File: config.mk
export PLATFORM = asap7
export DESIGN_NAME = sbus_uart_rx
export DESIGN_NICKNAME = d
export VERILOG_FILES = /design/src/rtl/sbus_uart_rx.sv
export SDC_FILE = /design/constraint.sdc
export NUM_CORES = 1
export LEC_CHECK = 0
export CORE_UTILIZATION = 45
export CORNER = BC
export DETAILED_ROUTE_END_ITERATION = 10
export DONT_BUFFER_PORTS = 1
export PLACE_DENSITY_LB_ADDON = 0.12
export SLEW_MARGIN = 25
export SYNTH_ARGS = -nofsm -noshare
export SYNTH_HDL_FRONTEND = slang
export SYNTH_SLANG_ARGS = --single-unit
export TNS_END_PERCENT = 50
File: constraint.sdc
# times in ps, capacitances in fF
create_clock -name clk -period 190 [get_ports clk]
set_input_delay 19 -clock clk [delete_from_list [all_inputs] [get_ports clk]]
set_output_delay 19 -clock clk [all_outputs]
set_load 5 [all_outputs]
File: src/rtl/sbus_uart_rx.sv
// S.Bus UART receiver: 8E2 frames, idle-high line.
// Raw 11-bit payload with parity, frame and break flags.
module sbus_uart_rx #(
  parameter int BIT_RATE     = 100000,
  parameter int CLK_HZ       = 50000000,
  parameter int DATA_BITS    = 8,
  parameter int PARITY_BIT   = 1,
  parameter int STOP_BITS    = 2,
  parameter int PAYLOAD_BITS = DATA_BITS + PARITY_BIT + STOP_BITS
) (
  input  logic                    clk,
  input  logic                    resetn,
  input  logic                    uart_rxd,
  input  logic                    uart_rx_en,
  output logic [PAYLOAD_BITS-1:0] uart_rx_data,
  output logic                    uart_rx_valid,
  output logic                    uart_rx_pe,
  output logic                    uart_rx_fe,
  output logic                    uart_rx_break
);

  localparam int CPB  = CLK_HZ / BIT_RATE;
  localparam int HALF = CPB / 2;
  localparam int CW   = $clog2(CPB);
  localparam int BW   = $clog2(PAYLOAD_BITS + 1);
  localparam int DP   = DATA_BITS + PARITY_BIT;

  typedef enum logic [2:0] {
    S_IDLE,
    S_START,
    S_DATA,
    S_PARITY,
    S_STOP,
    S_DONE
  } state_t;

  state_t state, state_n;

  logic rxd_s1, rxd_s2, rxd_q;
  logic fall;
  logic [CW-1:0] cyc_cnt;
  logic [BW-1:0] bit_cnt;
  logic [PAYLOAD_BITS-1:0] payload;
  logic tick_half, tick_full;
  logic cyc_clr, bit_clr, shift, load;

  assign fall      = rxd_q & ~rxd_s2;
  assign tick_half = (cyc_cnt == CW'(HALF - 1));
  assign tick_full = (cyc_cnt == CW'(CPB - 1));

  always_ff @(posedge clk or negedge resetn) begin
    if (!resetn) begin
      rxd_s1 <= 1'b1;
      rxd_s2 <= 1'b1;
      rxd_q  <= 1'b1;
    end else begin
      rxd_s1 <= uart_rxd;
      rxd_s2 <= rxd_s1;
      rxd_q  <= rxd_s2;
    end
  end

  always_ff @(posedge clk or negedge resetn) begin
    if (!resetn) state <= S_IDLE;
    else         state <= state_n;
  end

  always_comb begin
    state_n = state;
    cyc_clr = 1'b0;
    bit_clr = 1'b0;
    shift   = 1'b0;
    load    = 1'b0;
    unique case (state)
      S_IDLE: begin
        if (fall && uart_rx_en) begin
          state_n = S_START;
          cyc_clr = 1'b1;
          bit_clr = 1'b1;
        end
      end
      S_START: begin
        if (tick_half) begin
          cyc_clr = 1'b1;
          state_n = rxd_s2 ? S_IDLE : S_DATA;
        end
      end
      S_DATA: begin
        if (tick_full) begin
          cyc_clr = 1'b1;
          shift   = 1'b1;
          if (bit_cnt == BW'(DATA_BITS - 1)) begin
            state_n = S_PARITY;
            bit_clr = 1'b1;
          end
        end
      end
      S_PARITY: begin
        if (tick_full) begin
          cyc_clr = 1'b1;
          shift   = 1'b1;
          bit_clr = 1'b1;
          state_n = S_STOP;
        end
      end
      S_STOP: begin
        if (tick_full) begin
          cyc_clr = 1'b1;
          shift   = 1'b1;
          if (bit_cnt == BW'(STOP_BITS - 1))
            state_n = S_DONE;
        end
      end
      S_DONE: begin
        load    = 1'b1;
        state_n = S_IDLE;
      end
      default: state_n = S_IDLE;
    endcase
    // Dropping enable abandons the frame without touching outputs
    if (state != S_IDLE && !uart_rx_en) begin
      state_n = S_IDLE;
      shift   = 1'b0;
      load    = 1'b0;
    end
  end

  always_ff @(posedge clk or negedge resetn) begin
    if (!resetn) begin
      cyc_cnt <= '0;
      bit_cnt <= '0;
      payload <= '0;
    end else begin
      if (cyc_clr)
        cyc_cnt <= '0;
      else if (state != S_IDLE && state != S_DONE)
        cyc_cnt <= cyc_cnt + 1'b1;
      if (bit_clr)
        bit_cnt <= '0;
      else if (shift)
        bit_cnt <= bit_cnt + 1'b1;
      if (shift)
        payload <= {rxd_s2, payload[PAYLOAD_BITS-1:1]};
    end
  end

  always_ff @(posedge clk or negedge resetn) begin
    if (!resetn) begin
      uart_rx_data  <= '0;
      uart_rx_valid <= 1'b0;
      uart_rx_pe    <= 1'b0;
      uart_rx_fe    <= 1'b0;
      uart_rx_break <= 1'b0;
    end else begin
      uart_rx_valid <= load;
      if (load) begin
        uart_rx_data  <= payload;
        uart_rx_pe    <= ^payload[DP-1:0];
        uart_rx_fe    <= ~&payload[PAYLOAD_BITS-1:DP];
        uart_rx_break <= ~|payload;
      end
    end
  end

endmodule

Word level (Yosys, flattened, before mapping)
Cells that the tools add are included.
{ "totals": {"register_bits": 45, "inputBits": 4, "output_inout_bits": 15, "elab_cells": 73} }
{ "op_classes": {"addsub": 2, "eq_ne": 17, "n_mux": 25, "bitwise": 2, "reduce_logical": 15} }
{ "ops": {"columns": ["cell", "n"], "rows": [
  ["2-to-1 mux 3 bit", 8],
  ["inequality test 3 bit, second input constant", 8],
  ["2-to-1 mux 9 bit", 2],
  ["case mux 3 bit (5 select lines)", 1],
  ["OR reduction 11 bit", 1],
  ["adder 9 x 1 -> 9 bit, second input constant", 1],
  ["equality test 9 x 8 -> 1 bit, second input constant", 1],
  ["equality test 9 bit, second input constant", 1],
  ["2-to-1 mux 1 bit", 9],
  ["parity 9 bit", 1],
  ["2-to-1 mux 4 bit", 2],
  ["AND reduction 7 bit", 1],
  ["equality test 3 x 2 -> 1 bit, second input constant", 2],
  ["equality test 3 bit, second input constant", 2],
  ["case mux 1 bit (3 select lines)", 2],
  ["adder 4 x 1 -> 4 bit, second input constant", 1],
  ["equality test 4 x 1 -> 1 bit, second input constant", 1],
  ["equality test 4 x 3 -> 1 bit, second input constant", 1],
  ["nonzero test 2 bit", 2],
  ["equality test 3 x 1 -> 1 bit, second input constant", 1],
  ["logical AND 1 bit", 3],
  ["logical NOT 1 bit", 3],
  ["logical NOT 3 bit", 1],
  ["nonzero test 3 bit", 1],
  ["5 further kinds", 5]
]} }

Logic depth before layout (Yosys ltp)
Gate-level depths: netlist (run 1).
{ "logic_depth": {"ltp_word": 6, "depth_mapped": 8, "mapped_depth_nobuf": 6} }

Worst setup path before layout (run 1)
No wires, ideal clock.
{ "synth_path": {"path_type": "reg-to-reg", "startpoint": "register state[0]", "endpoint": "register bit_cnt[2]", "setup_ps": 14.6, "t_arrival_ps": 191.0, "required_ps": 175.4, "path_slack_ps": -15.7, "path_stages_with_launch": 8, "period_less_slack_ps": 205.7, "path_cell_list": "DFFASRHQNx1 -> BUFx4f -> NAND2x1 -> OR2x2 -> AO21x1 -> OR4x1 -> XOR2x2 -> AND2x2"} }
{ "synth_via": {"elab_chain_len": 5} }
{ "synth_lines": {"columns": ["element", "line", "text"], "rows": [
  ["start: declaration", "37", "state_t state, state_n;"],
  ["start signal: assignment", "65", "else state <= state_n;"],
  ["equality test 3 bit or equality test 3 x 2 -> 1 bit (tied branches)", "74", "unique case (state)"],
  ["OR reduction 3 bit (no line)", null, null],
  ["2-to-1 mux 1 bit", null, null],
  ["2-to-1 mux 1 bit", "121", "if (state != S_IDLE && !uart_rx_en) begin"],
  ["nonzero test 2 bit (no line)", null, null],
  ["end signal: assignment", "141", "bit_cnt <= bit_cnt + 1'b1;"],
  ["end: declaration", "42", "logic [BW-1:0] bit_cnt;"]
]} }
Several ways; a longest one is shown, not always the timed one.
A chain may end at the register's enable or synchronous reset.

Worst setup path in the final report (run 1)
{ "layout_path": {"startpoint": "register cyc_cnt[2]", "endpoint": "register bit_cnt[2]"} }
{ "layout_via": {"elab_chain_len": 5} }
{ "layout_lines": {"columns": ["element", "line", "text"], "rows": [
  ["start: declaration", "41", "logic [CW-1:0] cyc_cnt;"],
  ["start signal: assignment", "137", "cyc_cnt <= cyc_cnt + 1'b1;"],
  ["equality test 9 bit *", "49", "assign tick_full = (cyc_cnt == CW'(CPB - 1));"],
  ["2-to-1 mux 1 bit", "89, 99, 107", null],
  ["2-to-1 mux 1 bit", null, null],
  ["2-to-1 mux 1 bit", "121", null],
  ["nonzero test 2 bit (no line)", null, null]
]} }
Every way passes the cells marked *; elsewhere a longest branch is shown, timed or not.

==> key figures, run 1 <==
Cells and area
  – NumNets Final: 319
  – Area added between synthesis and finish: 24.9%
  – Filler cells: 391
  – Fraction of layout instances using a drive strength above 1: 0.370
  – ANT cells: 0
  – Commonest cells after routing, fill and taps aside: 45 x DFFASRHQNx1_ASAP7_75t_R, 45 x TIEHIx1_ASAP7_75t_R, 36 x BUFx3_ASAP7_75t_R
  – Area used by sequential logic in the layout: 17.1 um2
  – Area used by multi-input combinational logic: 14.8 um2

Run status
  – Run status: finished with violations
  – Violated checks: negative hold slack, negative setup slack

Synthesis
  – Post-synthesis xor/xnor area fraction: 0.0680
  – Area fraction of the dominant cell type after synthesis: 0.507
  – Netlist cell types: 32
  – Post-synthesis area per instance: 0.150 um2
  – Adder-cell share of the synthesized area: 0.00390
  – Post-synthesis share of cell area spent on and, or, nand and nor gates: 0.210
  – Yosys synthesis warning count: 1
  – Area fraction in compound gates after synthesis: 0.149
  – Dominant cell type by area after synthesis: DFFASRHQNx1_ASAP7_75t_R
  – Synthesized cell area: 33.7 um2
  – Top area cells in the synthesized netlist: DFFASRHQNx1_ASAP7_75t_R 51%, OA21x2_ASAP7_75t_R 5.8%, NAND2x1_ASAP7_75t_R 5.2%
  – Dominant combinational cell family by area after synthesis: simple AND/OR/NAND/NOR gates
  – Share of the yosys chip area belonging to registers: 0.507
  – Cells after Synth: 224
  – Synth Register Bits: 45

Timing
  – Setup clock skew after layout: 4.85 ps
  – Maximum achievable frequency: 5120 MHz
  – Final Max Slew Viols: 0
  – Worst hold slack: -4.52 ps
  – Final-report hold violation count: 12
  – Setup repair after global routing missed its margin: true
  – Final setup margin: -5.40 ps
  – Post-layout minimum cycle time: 195 ps
  – Worst rel slew slack: 0.490
  – Post-route clock period utilization: 1.03
  – Final setup vio count: 5
  – Worst-margin pin slew: 163 ps

Global routing
  – Wire length of the first global-routing pass: 907 um
  – Gr usage total: 0.0633
  – Vias in the first global route: 2002
  – Pin count of the biggest net entering global routing: 46
  – Remaining Overflow, GRT: 0

Setup path
  – Cell family with the largest share of critical-path delay: simple AND/OR/NAND/NOR gates
  – Endpoint of the worst register-to-register path: bit_cnt[2]$_DFFE_PN0P_
  – Class of the most critical setup path: reg -> reg
  – Delay of the slowest cell on the worst path: 48 ps
  – Maximum fanout along the worst path: 5
  – Data required time of the critical path: 220 ps
  – Chain of cells forming the critical path: INVx1, OR5x1, OR2x2, OR4x1, XOR2x2, AND2x2
  – Length in cells of the worst reg-to-reg path: 6
  – Critical path buffers and inverters: 1
  – Critical Path End Type: flop
  – Origin of the critical flop-to-flop path: cyc_cnt[2]$_DFFE_PN0P_
  – Start point of the critical path: cyc_cnt[2]$_DFFE_PN0P_
  – Depth of the critical timing path with buffers and inverters included: 6
  – Type of element launching the critical path: flop
  – Highest-delay cell along the critical path: DFFASRHQNx1_ASAP7_75t_R
  – Worst reg2reg setup slack: -5 ps
  – Worst Path Arrival: 225 ps

Floorplanning
  – Floorplan Core Area: 71.9 um2
  – Placement row count: 31
  – Die Outline Area: 113 um2
  – Top-Level Pins: 19
  – Width of the die: 10.6 um
  – Floorplan die height: 10.6 um
  – Initial cell density of the core: 0.468

Drt
  – M2 routed wirelength after detailed routing: 226 um
  – Routed wire length: 547 um
  – Routed length on M4: 38 um
  – Initial DRT Pass Iterations: 2
  – Post-DR vias/cell: 5.91
  – Routed wire per std cell: 1.45 um
  – Number of DRC violations after detailed routing: 0
  – Vias: 2235
  – Detailed-routed wire length on M3: 267 um
  – Starting DRC count in detailed routing: 70
  – Count of antenna-violating nets left after detailed routing: 0

Worst hold path
  – Hold Crit Class: in -> async

Clocking
  – Clock latency reported for the late side of the worst-skew pair: 42 ps
  – TritonCTS sink count: 45
  – Clock edge transition at the registers on the reported setup and hold paths: 33 ps
  – CTS H-tree depth: 2
  – CTS buffer count: 5
  – Clock tree from TritonCTS: done
  – Cell at the root of the clock tree: BUFx2_ASAP7_75t_R
  – CTS Buffer Depth: 2

Pwr
  – Power density over cell area: 19700 mW/mm2
  – Static leakage: 24.1 nW
  – Maximum ir drop on the vdd rail: 0.00477 V

Place
  – DP Wirelength: 409 um
  – Count of buffers inserted at the top-level ports: 0
  – Final weighted congestion of routability-driven global placement: 0.545
  – Dpl ws: -5.03 ps

Run
  – Reported max-cap violation count: 0
## final cells by class
cell class              instances  area share
tie cells                      45      0.0468
well taps                      62      0.0430
flip-flops and latches         45       0.406
repair buffers                 47      0.0991
inverters                      32      0.0340
clock inverters                 3      0.0121
clock buffers                   5     0.00867
multi-input cells             139       0.351
## worst max path at each step
stage / end / slack, ps
2_1_floorplan: bit_cnt[2]$_DFFE_PN0P_ / -8
3_3_place_gp: cyc_cnt[8]$_DFFE_PN0P_ / -3
3_5_place_dp: bit_cnt[2]$_DFFE_PN0P_ / -5
4_1_cts: bit_cnt[2]$_DFFE_PN0P_ / -6
5_1_grt: bit_cnt[2]$_DFFE_PN0P_ / -10
6_report: bit_cnt[2]$_DFFE_PN0P_ / -5
## routing by layer
metal / global-route usage / vias up / share of wire
M1: - / 868 / -
M2: 0.147 / 1264 / 0.41
M3: 0.126 / 85 / 0.49
M4: 0.0169 / 18 / 0.069
M5: 0.0191 / 0 / 0.027
M6: 0 / 0 / 0
M7: 0 / - / 0
## where the power goes
part	switching (W)	total, W	internal [W]
logic	0.000157	0.000305	0.000149
registers	0.0000244	0.000341	0.000317
clock network	0.000131	0.000181	0.0000505
total	0.000312	0.000827	0.000516
## cell families (layout without fill, tap and decap cells)
group,after synthesis,count (layout)
DFF,45,45
other,1,45
xor gates and xnor gates,14,14
AOI/OAI and AO/OA,47,47
adders and majority gates,1,1
and+or+nand+nor,77,77
buffers and inverters,39,87
## cell usage after synthesis
| library cell | count |
|---|---|
| AND2x2_ASAP7_75t_R | 15 |
| AND2x4_ASAP7_75t_R | 1 |
| AND3x1_ASAP7_75t_R | 11 |
| AND4x1_ASAP7_75t_R | 1 |
| AND5x1_ASAP7_75t_R | 2 |
| AO21x1_ASAP7_75t_R | 8 |
| AO21x2_ASAP7_75t_R | 1 |
| AO221x1_ASAP7_75t_R | 1 |
| AO22x1_ASAP7_75t_R | 1 |
| AOI21x1_ASAP7_75t_R | 12 |
| BUFx2_ASAP7_75t_R | 3 |
| BUFx3_ASAP7_75t_R | 2 |
| BUFx4f_ASAP7_75t_R | 1 |
| BUFx6f_ASAP7_75t_R | 1 |
| DFFASRHQNx1_ASAP7_75t_R | 45 |
| INVx1_ASAP7_75t_R | 31 |
| INVx2_ASAP7_75t_R | 1 |
| MAJx2_ASAP7_75t_R | 1 |
| NAND2x1_ASAP7_75t_R | 20 |
| NOR2x1_ASAP7_75t_R | 5 |
| OA211x2_ASAP7_75t_R | 2 |
| OA21x2_ASAP7_75t_R | 19 |
| OAI21x1_ASAP7_75t_R | 3 |
| OR2x2_ASAP7_75t_R | 4 |
| OR3x1_ASAP7_75t_R | 7 |
| OR3x2_ASAP7_75t_R | 1 |
| OR4x1_ASAP7_75t_R | 7 |
| OR5x1_ASAP7_75t_R | 3 |
| TIEHIx1_ASAP7_75t_R | 1 |
| XNOR2x1_ASAP7_75t_R | 3 |
| XNOR2x2_ASAP7_75t_R | 8 |
| XOR2x2_ASAP7_75t_R | 3 |
## flip-flops by register name (all words and copies together), names as in the netlist
register,count
payload,11
uart_rx_data,11
cyc_cnt,9
bit_cnt,4
state,3
rxd_q,1
rxd_s1,1
rxd_s2,1
uart_rx_break,1
uart_rx_fe,1
uart_rx_pe,1
uart_rx_valid,1
## worst reg2reg max path, stage delays in order (launching register included)
cell,delay (ps)
DFFASRHQNx1_ASAP7_75t_R,48
INVx1_ASAP7_75t_R,10
OR5x1_ASAP7_75t_R,33
OR2x2_ASAP7_75t_R,24
OR4x1_ASAP7_75t_R,30
XOR2x2_ASAP7_75t_R,25
AND2x2_ASAP7_75t_R,14
## stage by stage
step | utilization | area [um2] | setup TNS (ps) | power (W) | cells
floorplan | - | 35.7 | -27.3 | 0.000576 | 268
global placement | 0.557 | 40.1 | -7.88 | 0.000625 | 358
detailed placement | 0.557 | 40.1 | -10.7 | 0.000626 | 358
CTS | 0.584 | 41.9 | -23.6 | 0.000830 | 378
global route | 0.585 | 42.1 | -47.8 | 0.000858 | 378
finish | 0.585 | 42.1 | -17.0 | 0.000827 | 378
## repair_timing
| item | CTS | global route |
|---|---|---|
| setup buffers | 4 | 0 |
| endpoints found under the hold margin | 49 | 0 |
| pin swaps | 4 | 6 |
| gates resized for setup | 3 | 2 |
| endpoints found under the setup margin | 20 | 20 |
| hold buffers | 8 | 0 |
(Power assumes the default switching activity.)
==> inputs of run 2 (changes only) <==
==> constraint.sdc (replaced) <==
# times in ps, capacitances in fF
create_clock -name clk -period 190 [get_ports clk]
set_input_delay 9.5 -clock clk [delete_from_list [all_inputs] [get_ports clk]]
set_output_delay 9.5 -clock clk [all_outputs]
set_load 5 [all_outputs]
==> run 2 against run 1 <==
Against the previous run:
- the flow still finishes with violations (negative hold slack, negative setup slack)
- combinational power about the same
- utilization increased by 0.30 points
- via count increased by 0.76%
- global-route usage about the same
- wire length increased by 0.73%
- first-iteration DRC count increased by 2.9%
- design area increased by 0.52%
- power increased by 0.25%
- count of clock-buffer cells in the layout unchanged
- clock skew about the same
- final cell count increased by 0.79%
- critical path type unchanged
- critical endpoint unchanged
- largest power group unchanged
- highest routed layer unchanged
==> key figures, run 2 (synthesis results as in run 1) <==
Cells and area
  – Filler cells: 394
  – Registers with the most flip-flops: payload x11, uart_rx_data x11, cyc_cnt x9
  – NumNets Final: 322
  – Area added between synthesis and finish: 25.6%
  – Fraction of layout instances using a drive strength above 1: 0.376
  – Post-route design area: 42.3 um2
  – Final std cells w/o fill: 381
  – ANT cells: 0
  – Commonest cells after routing, fill and taps aside: 45 x DFFASRHQNx1_ASAP7_75t_R, 45 x TIEHIx1_ASAP7_75t_R, 36 x BUFx3_ASAP7_75t_R

Clocking
  – CTS H-tree depth: 2
  – Cell at the root of the clock tree: BUFx2_ASAP7_75t_R
  – CTS Buffer Depth: 2
  – Clock tree from TritonCTS: done
  – TritonCTS sink count: 45
  – Clock latency reported for the late side of the worst-skew pair: 42 ps
  – CTS buffer count: 5
  – Clock edge transition at the registers on the reported setup and hold paths: 35 ps

Timing
  – Post-route clock period utilization: 1.03
  – Worst hold slack: -2.69 ps
  – Final setup vio count: 4
  – Setup clock skew after layout: 4.88 ps
  – Final-report hold violation count: 11
  – Worst-margin pin slew: 164 ps
  – Final Max Slew Viols: 0
  – Final setup margin: -5.46 ps
  – Setup repair after global routing missed its margin: true
  – Post-layout minimum cycle time: 195 ps
  – Worst rel slew slack: 0.487
  – Final total negative setup slack: -17.5 ps
  – Maximum achievable frequency: 5120 MHz

Run status
  – Run status: finished with violations
  – Violated checks: negative hold slack, negative setup slack

Floorplanning
  – Initial cell density of the core: 0.468
  – Floorplan die height: 10.6 um
  – Placement row count: 31
  – Die Outline Area: 113 um2
  – Floorplan Core Area: 71.9 um2
  – Width of the die: 10.6 um
  – Top-Level Pins: 19

Pwr
  – Net switching power: 0.000313 W
  – Power density over cell area: 19600 mW/mm2
  – Clock network power share: 0.218
  – Fraction of power spent switching nets: 0.377
  – Design internal power: 0.000517 W
  – Power share of the sequential group: 0.411
  – Part of the power in combinational logic: 0.370
  – Static leakage: 24.2 nW
  – Maximum ir drop on the vdd rail: 0.00478 V
  – PnR Total Power: 0.000829 W

Global routing
  – Wire length of the first global-routing pass: 913 um
  – Vias in the first global route: 2021
  – Pin count of the biggest net entering global routing: 46
  – Gr usage total: 0.0637
  – Remaining Overflow, GRT: 0

Drt
  – Vias: 2252
  – Starting DRC count in detailed routing: 72
  – Number of DRC violations after detailed routing: 0
  – Initial DRT Pass Iterations: 2
  – Detailed-routed wire length on M3: 269 um
  – Routed wire per std cell: 1.45 um
  – Routed length on M4: 40 um
  – Highest routing layer actually used: M5
  – Post-DR vias/cell: 5.91
  – M2 routed wirelength after detailed routing: 224 um
  – Count of antenna-violating nets left after detailed routing: 0
  – Routed wire length: 551 um

Worst hold path
  – Hold Crit Class: in -> async

Place
  – DP Wirelength: 409 um
  – Post-detailed-placement cell area: 40.1 um2
  – Count of buffers inserted at the top-level ports: 0
  – Final weighted congestion of routability-driven global placement: 0.545
  – Dpl ws: -5.03 ps
  – Number of placed instances with taps included: 358

Setup path
  – Critical Path End Type: flop
  – Class of the most critical setup path: reg -> reg
  – Maximum fanout along the worst path: 5
  – Worst Path Arrival: 225 ps
  – Length in cells of the worst reg-to-reg path: 5
  – Type of element launching the critical path: flop
  – Data required time of the critical path: 220 ps

Run
  – Reported max-cap violation count: 0
## run 2: changes by cell type in the layout (fill, tap and decap cells not counted), sizes merged
cell | previous run | this run
BUF | 52 | 55
## run 2: metrics by stage
step	hold WS, ps	util
2_1_floorplan	-16.3	-
3_3_place_gp	-6.26	0.557
3_5_place_dp	-6.36	0.557
4_1_cts	2.08	0.587
5_1_grt	2.45	0.588
6_report	-2.69	0.588
## run 2: layout make-up
| cell class | instances | area (um2) | area share |
|---|---|---|---|
| Clock inverter | 3 | 0.510 | 0.0121 |
| Sequential cell | 45 | 17.1 | 0.403 |
| Tap cell | 62 | 1.81 | 0.0428 |
| Tie cell | 45 | 1.97 | 0.0466 |
| Clock buffer | 5 | 0.365 | 0.00862 |
| Timing Repair Buffer | 50 | 4.39 | 0.104 |
| Multi-Input combinational cell | 139 | 14.8 | 0.349 |
| Inverter | 32 | 1.43 | 0.0338 |
## run 2: final timing paths
check | slack (ps) | endpoint | start
min reg2reg | 32 | rxd_s2$_DFF_PN1_ | rxd_s1$_DFF_PN1_
min | -3 | uart_rx_data[1]$_DFFE_PN0P_ | resetn
max in group asynchronous | 116 | rxd_q$_DFF_PN1_ | resetn
min in group clk | 4 | state[0]$_DFFE_PN0P_ | uart_rx_en
max reg2reg | -5 | bit_cnt[2]$_DFFE_PN0P_ | cyc_cnt[7]$_DFFE_PN0P_
max | -5 | bit_cnt[2]$_DFFE_PN0P_ | cyc_cnt[7]$_DFFE_PN0P_
## run 2: repair_timing
item                                    CTS  global route
endpoints found under the hold margin    49             0
endpoints found under the setup margin   20            20
resized for setup                         3             2
pin swaps                                 4             6
setup buffers                             4             0
gates cloned                              0             0
hold buffers                             11             0
## run 2: critical path: stages, from the launching register on
cell and delay, ps:
DFFASRHQNx1_ASAP7_75t_R 49, OR5x1_ASAP7_75t_R 41, OR2x2_ASAP7_75t_R 24, OR4x1_ASAP7_75t_R 30, XOR2x2_ASAP7_75t_R 25, AND2x2_ASAP7_75t_R 14
## run 2: routing by layer
layer  global-route usage  vias to the layer above
M1                      -                      874
M6                      0                        0
M5                 0.0191                        0
M4                 0.0166                       18
M3                  0.128                       90
M7                      0                        -
M2                  0.147                     1270
## run 2: power groups by stage
stage / Sequential [W] / Combinational, W / Clock (W)
finish: 0.000341 / 0.000307 / 0.000181
floorplan: 0.000347 / 0.000229 / 0
CTS: 0.000341 / 0.000304 / 0.000186
global route: 0.000343 / 0.000320 / 0.000197
detailed placement: 0.000350 / 0.000277 / 0
global placement: 0.000349 / 0.000276 / 0
==> inputs of run 3 (changes only) <==
- CELL_PAD_IN_SITES_DETAIL_PLACEMENT: unset -> 1
- CELL_PAD_IN_SITES_GLOBAL_PLACEMENT: unset -> 2
- CORE_UTILIZATION: 45 -> 25
==> run 3 against run 2 <==
Against the previous run:
- the flow finishes with violations (negative setup slack)
- via count is 1.0% higher
- power is 4.4% higher
- clock skew is 1.9 ps lower
- hold slack better by 7.0 ps
- non-clock buffer count is 3 higher
- register-to-register slack hardly changed
- sequential share of layout area is 0.68 points lower
- die area is 63% higher
- critical path type unchanged
- largest cell class unchanged
- highest routed layer unchanged
==> key figures, run 3 (synthesis results as in run 1) <==
Clocking
  – CTS Buffer Depth: 2
  – CTS H-tree depth: 2
  – TritonCTS sink count: 45
  – Cell at the root of the clock tree: BUFx4_ASAP7_75t_R
  – CTS buffer count: 5
  – Clock tree from TritonCTS: done
  – Clock latency reported for the late side of the worst-skew pair: 45 ps
  – Clock edge transition at the registers on the reported setup and hold paths: 22 ps

Floorplanning
  – Die Outline Area: 185 um2
  – Floorplan Core Area: 131 um2
  – Initial cell density of the core: 0.257
  – Width of the die: 13.6 um
  – Placement row count: 42
  – Top-Level Pins: 19
  – Floorplan die height: 13.6 um

Drt
  – Post-DR vias/cell: 5.60
  – Routed wire length: 685 um
  – Starting DRC count in detailed routing: 44
  – Number of DRC violations after detailed routing: 0
  – Count of antenna-violating nets left after detailed routing: 0
  – Vias: 2275
  – Routed wire per std cell: 1.69 um
  – Initial DRT Pass Iterations: 4

Timing
  – Final setup vio count: 13
  – Post-layout minimum cycle time: 197 ps
  – Final-report hold violation count: 0
  – Worst rel slew slack: 0.526
  – Final Max Slew Viols: 0
  – Final setup margin: -6.96 ps
  – Worst-margin pin slew: 152 ps
  – Setup clock skew after layout: 2.95 ps
  – Setup repair after global routing missed its margin: true
  – Post-route clock period utilization: 1.04
  – Maximum achievable frequency: 5080 MHz
  – Final total negative setup slack: -42.8 ps

Global routing
  – Vias in the first global route: 2144
  – Gr usage total: 0.0496
  – Remaining Overflow, GRT: 0
  – Wire length of the first global-routing pass: 1100 um
  – Pin count of the biggest net entering global routing: 46

Place
  – Final weighted congestion of routability-driven global placement: 0.491
  – Number of placed instances with taps included: 382
  – DP Wirelength: 492 um
  – Post-detailed-placement cell area: 40.9 um2
  – Count of buffers inserted at the top-level ports: 0

Setup path
  – Length in cells of the worst reg-to-reg path: 6
  – Origin of the critical flop-to-flop path: state[1]$_DFFE_PN0P_
  – Data required time of the critical path: 222 ps
  – Worst Path Arrival: 229 ps
  – Endpoint of the worst register-to-register path: cyc_cnt[8]$_DFFE_PN0P_
  – Critical Path End Type: flop
  – Maximum fanout along the worst path: 4
  – Class of the most critical setup path: reg -> reg
  – Worst reg2reg setup slack: -7 ps
  – Type of element launching the critical path: flop

Cells and area
  – Area added between synthesis and finish: 27.8%
  – Final std cells w/o fill: 406
  – ANT cells: 0
  – Utilization after layout: 0.328
  – Post-route design area: 43.0 um2
  – Filler cells: 765
  – Commonest cells after routing, fill and taps aside: 45 x DFFASRHQNx1_ASAP7_75t_R, 45 x TIEHIx1_ASAP7_75t_R, 39 x BUFx3_ASAP7_75t_R
  – Fraction of layout instances using a drive strength above 1: 0.379
  – NumNets Final: 325
  – Registers with the most flip-flops: payload x11, uart_rx_data x11, cyc_cnt x9

Run status
  – Violated checks: negative setup slack
  – Run status: finished with violations

Run
  – Reported max-cap violation count: 0

Worst hold path
  – Hold Crit Class: in -> async

Pwr
  – Power density over cell area: 20100 mW/mm2
  – Maximum ir drop on the vdd rail: 0.00613 V
  – Static leakage: 24.5 nW
[run 3: worst max-delay path: stages (launching register included)]
cell                     delay, ps
DFFASRHQNx1_ASAP7_75t_R         60
BUFx3_ASAP7_75t_R               23
AO21x2_ASAP7_75t_R              19
OR3x2_ASAP7_75t_R               27
OR4x1_ASAP7_75t_R               30
XNOR2x1_ASAP7_75t_R             12
AND2x4_ASAP7_75t_R              14
[run 3: timing repair]
action | CTS | global route
setup buffers | 3 | 2
hold buffers | 11 | 0
hold endpoints to repair | 49 | 0
setup endpoints to repair | 16 | 34
gates resized for setup | 4 | 0
pin swaps | 7 | 8
[run 3: cell type report]
cell class	instances	area, um2	area share
sequential	45	17.1	0.397
multi-input combinational	139	14.7	0.342
clock inverter	2	0.175	0.00407
tap	84	2.45	0.0569
inverter	32	1.43	0.0332
tie	45	1.97	0.0458
timing repair buffer	53	4.65	0.108
clock buffer	6	0.583	0.0136
[run 3: how the worst max path moves through the flow]
stage | slack [ps] | to | cells after the start | start
2_1_floorplan | -8 | bit_cnt[2]$_DFFE_PN0P_ | 7 | state[0]$_DFFE_PN0P_
3_3_place_gp | -6 | bit_cnt[2]$_DFFE_PN0P_ | 6 | state[1]$_DFFE_PN0P_
3_5_place_dp | -7 | bit_cnt[2]$_DFFE_PN0P_ | 6 | state[1]$_DFFE_PN0P_
4_1_cts | -7 | cyc_cnt[8]$_DFFE_PN0P_ | 6 | state[1]$_DFFE_PN0P_
5_1_grt | -12 | cyc_cnt[8]$_DFFE_PN0P_ | 6 | state[1]$_DFFE_PN0P_
6_report | -7 | cyc_cnt[8]$_DFFE_PN0P_ | 6 | state[1]$_DFFE_PN0P_
[run 3: layer usage]
layer / up-vias / global-route usage / routed length [um]
M1: 879 / - / -
M2: 1316 / 0.118 / 318
M3: 66 / 0.0920 / 312
M4: 14 / 0.0187 / 38
M5: 0 / 0.0154 / 16
M6: 0 / 0 / 0
M7: - / 0 / 0
[run 3: power by group]
group	leakage, nW	internal (W)	switching, W
Sequential	5.16	0.000317	0.0000287
Combinational	18.7	0.000159	0.000157
Clock	0.554	0.0000768	0.000128
[run 3: stage by stage]
stage          setup WS [ps]  hold WS, ps  total power, W
2_1_floorplan          -8.40        -16.3        0.000576
3_3_place_gp           -5.67        -6.23        0.000632
3_5_place_dp           -7.31        -6.03        0.000632
4_1_cts                -7.15         2.80        0.000866
5_1_grt                -11.6         1.61        0.000904
6_report               -6.96         4.33        0.000866
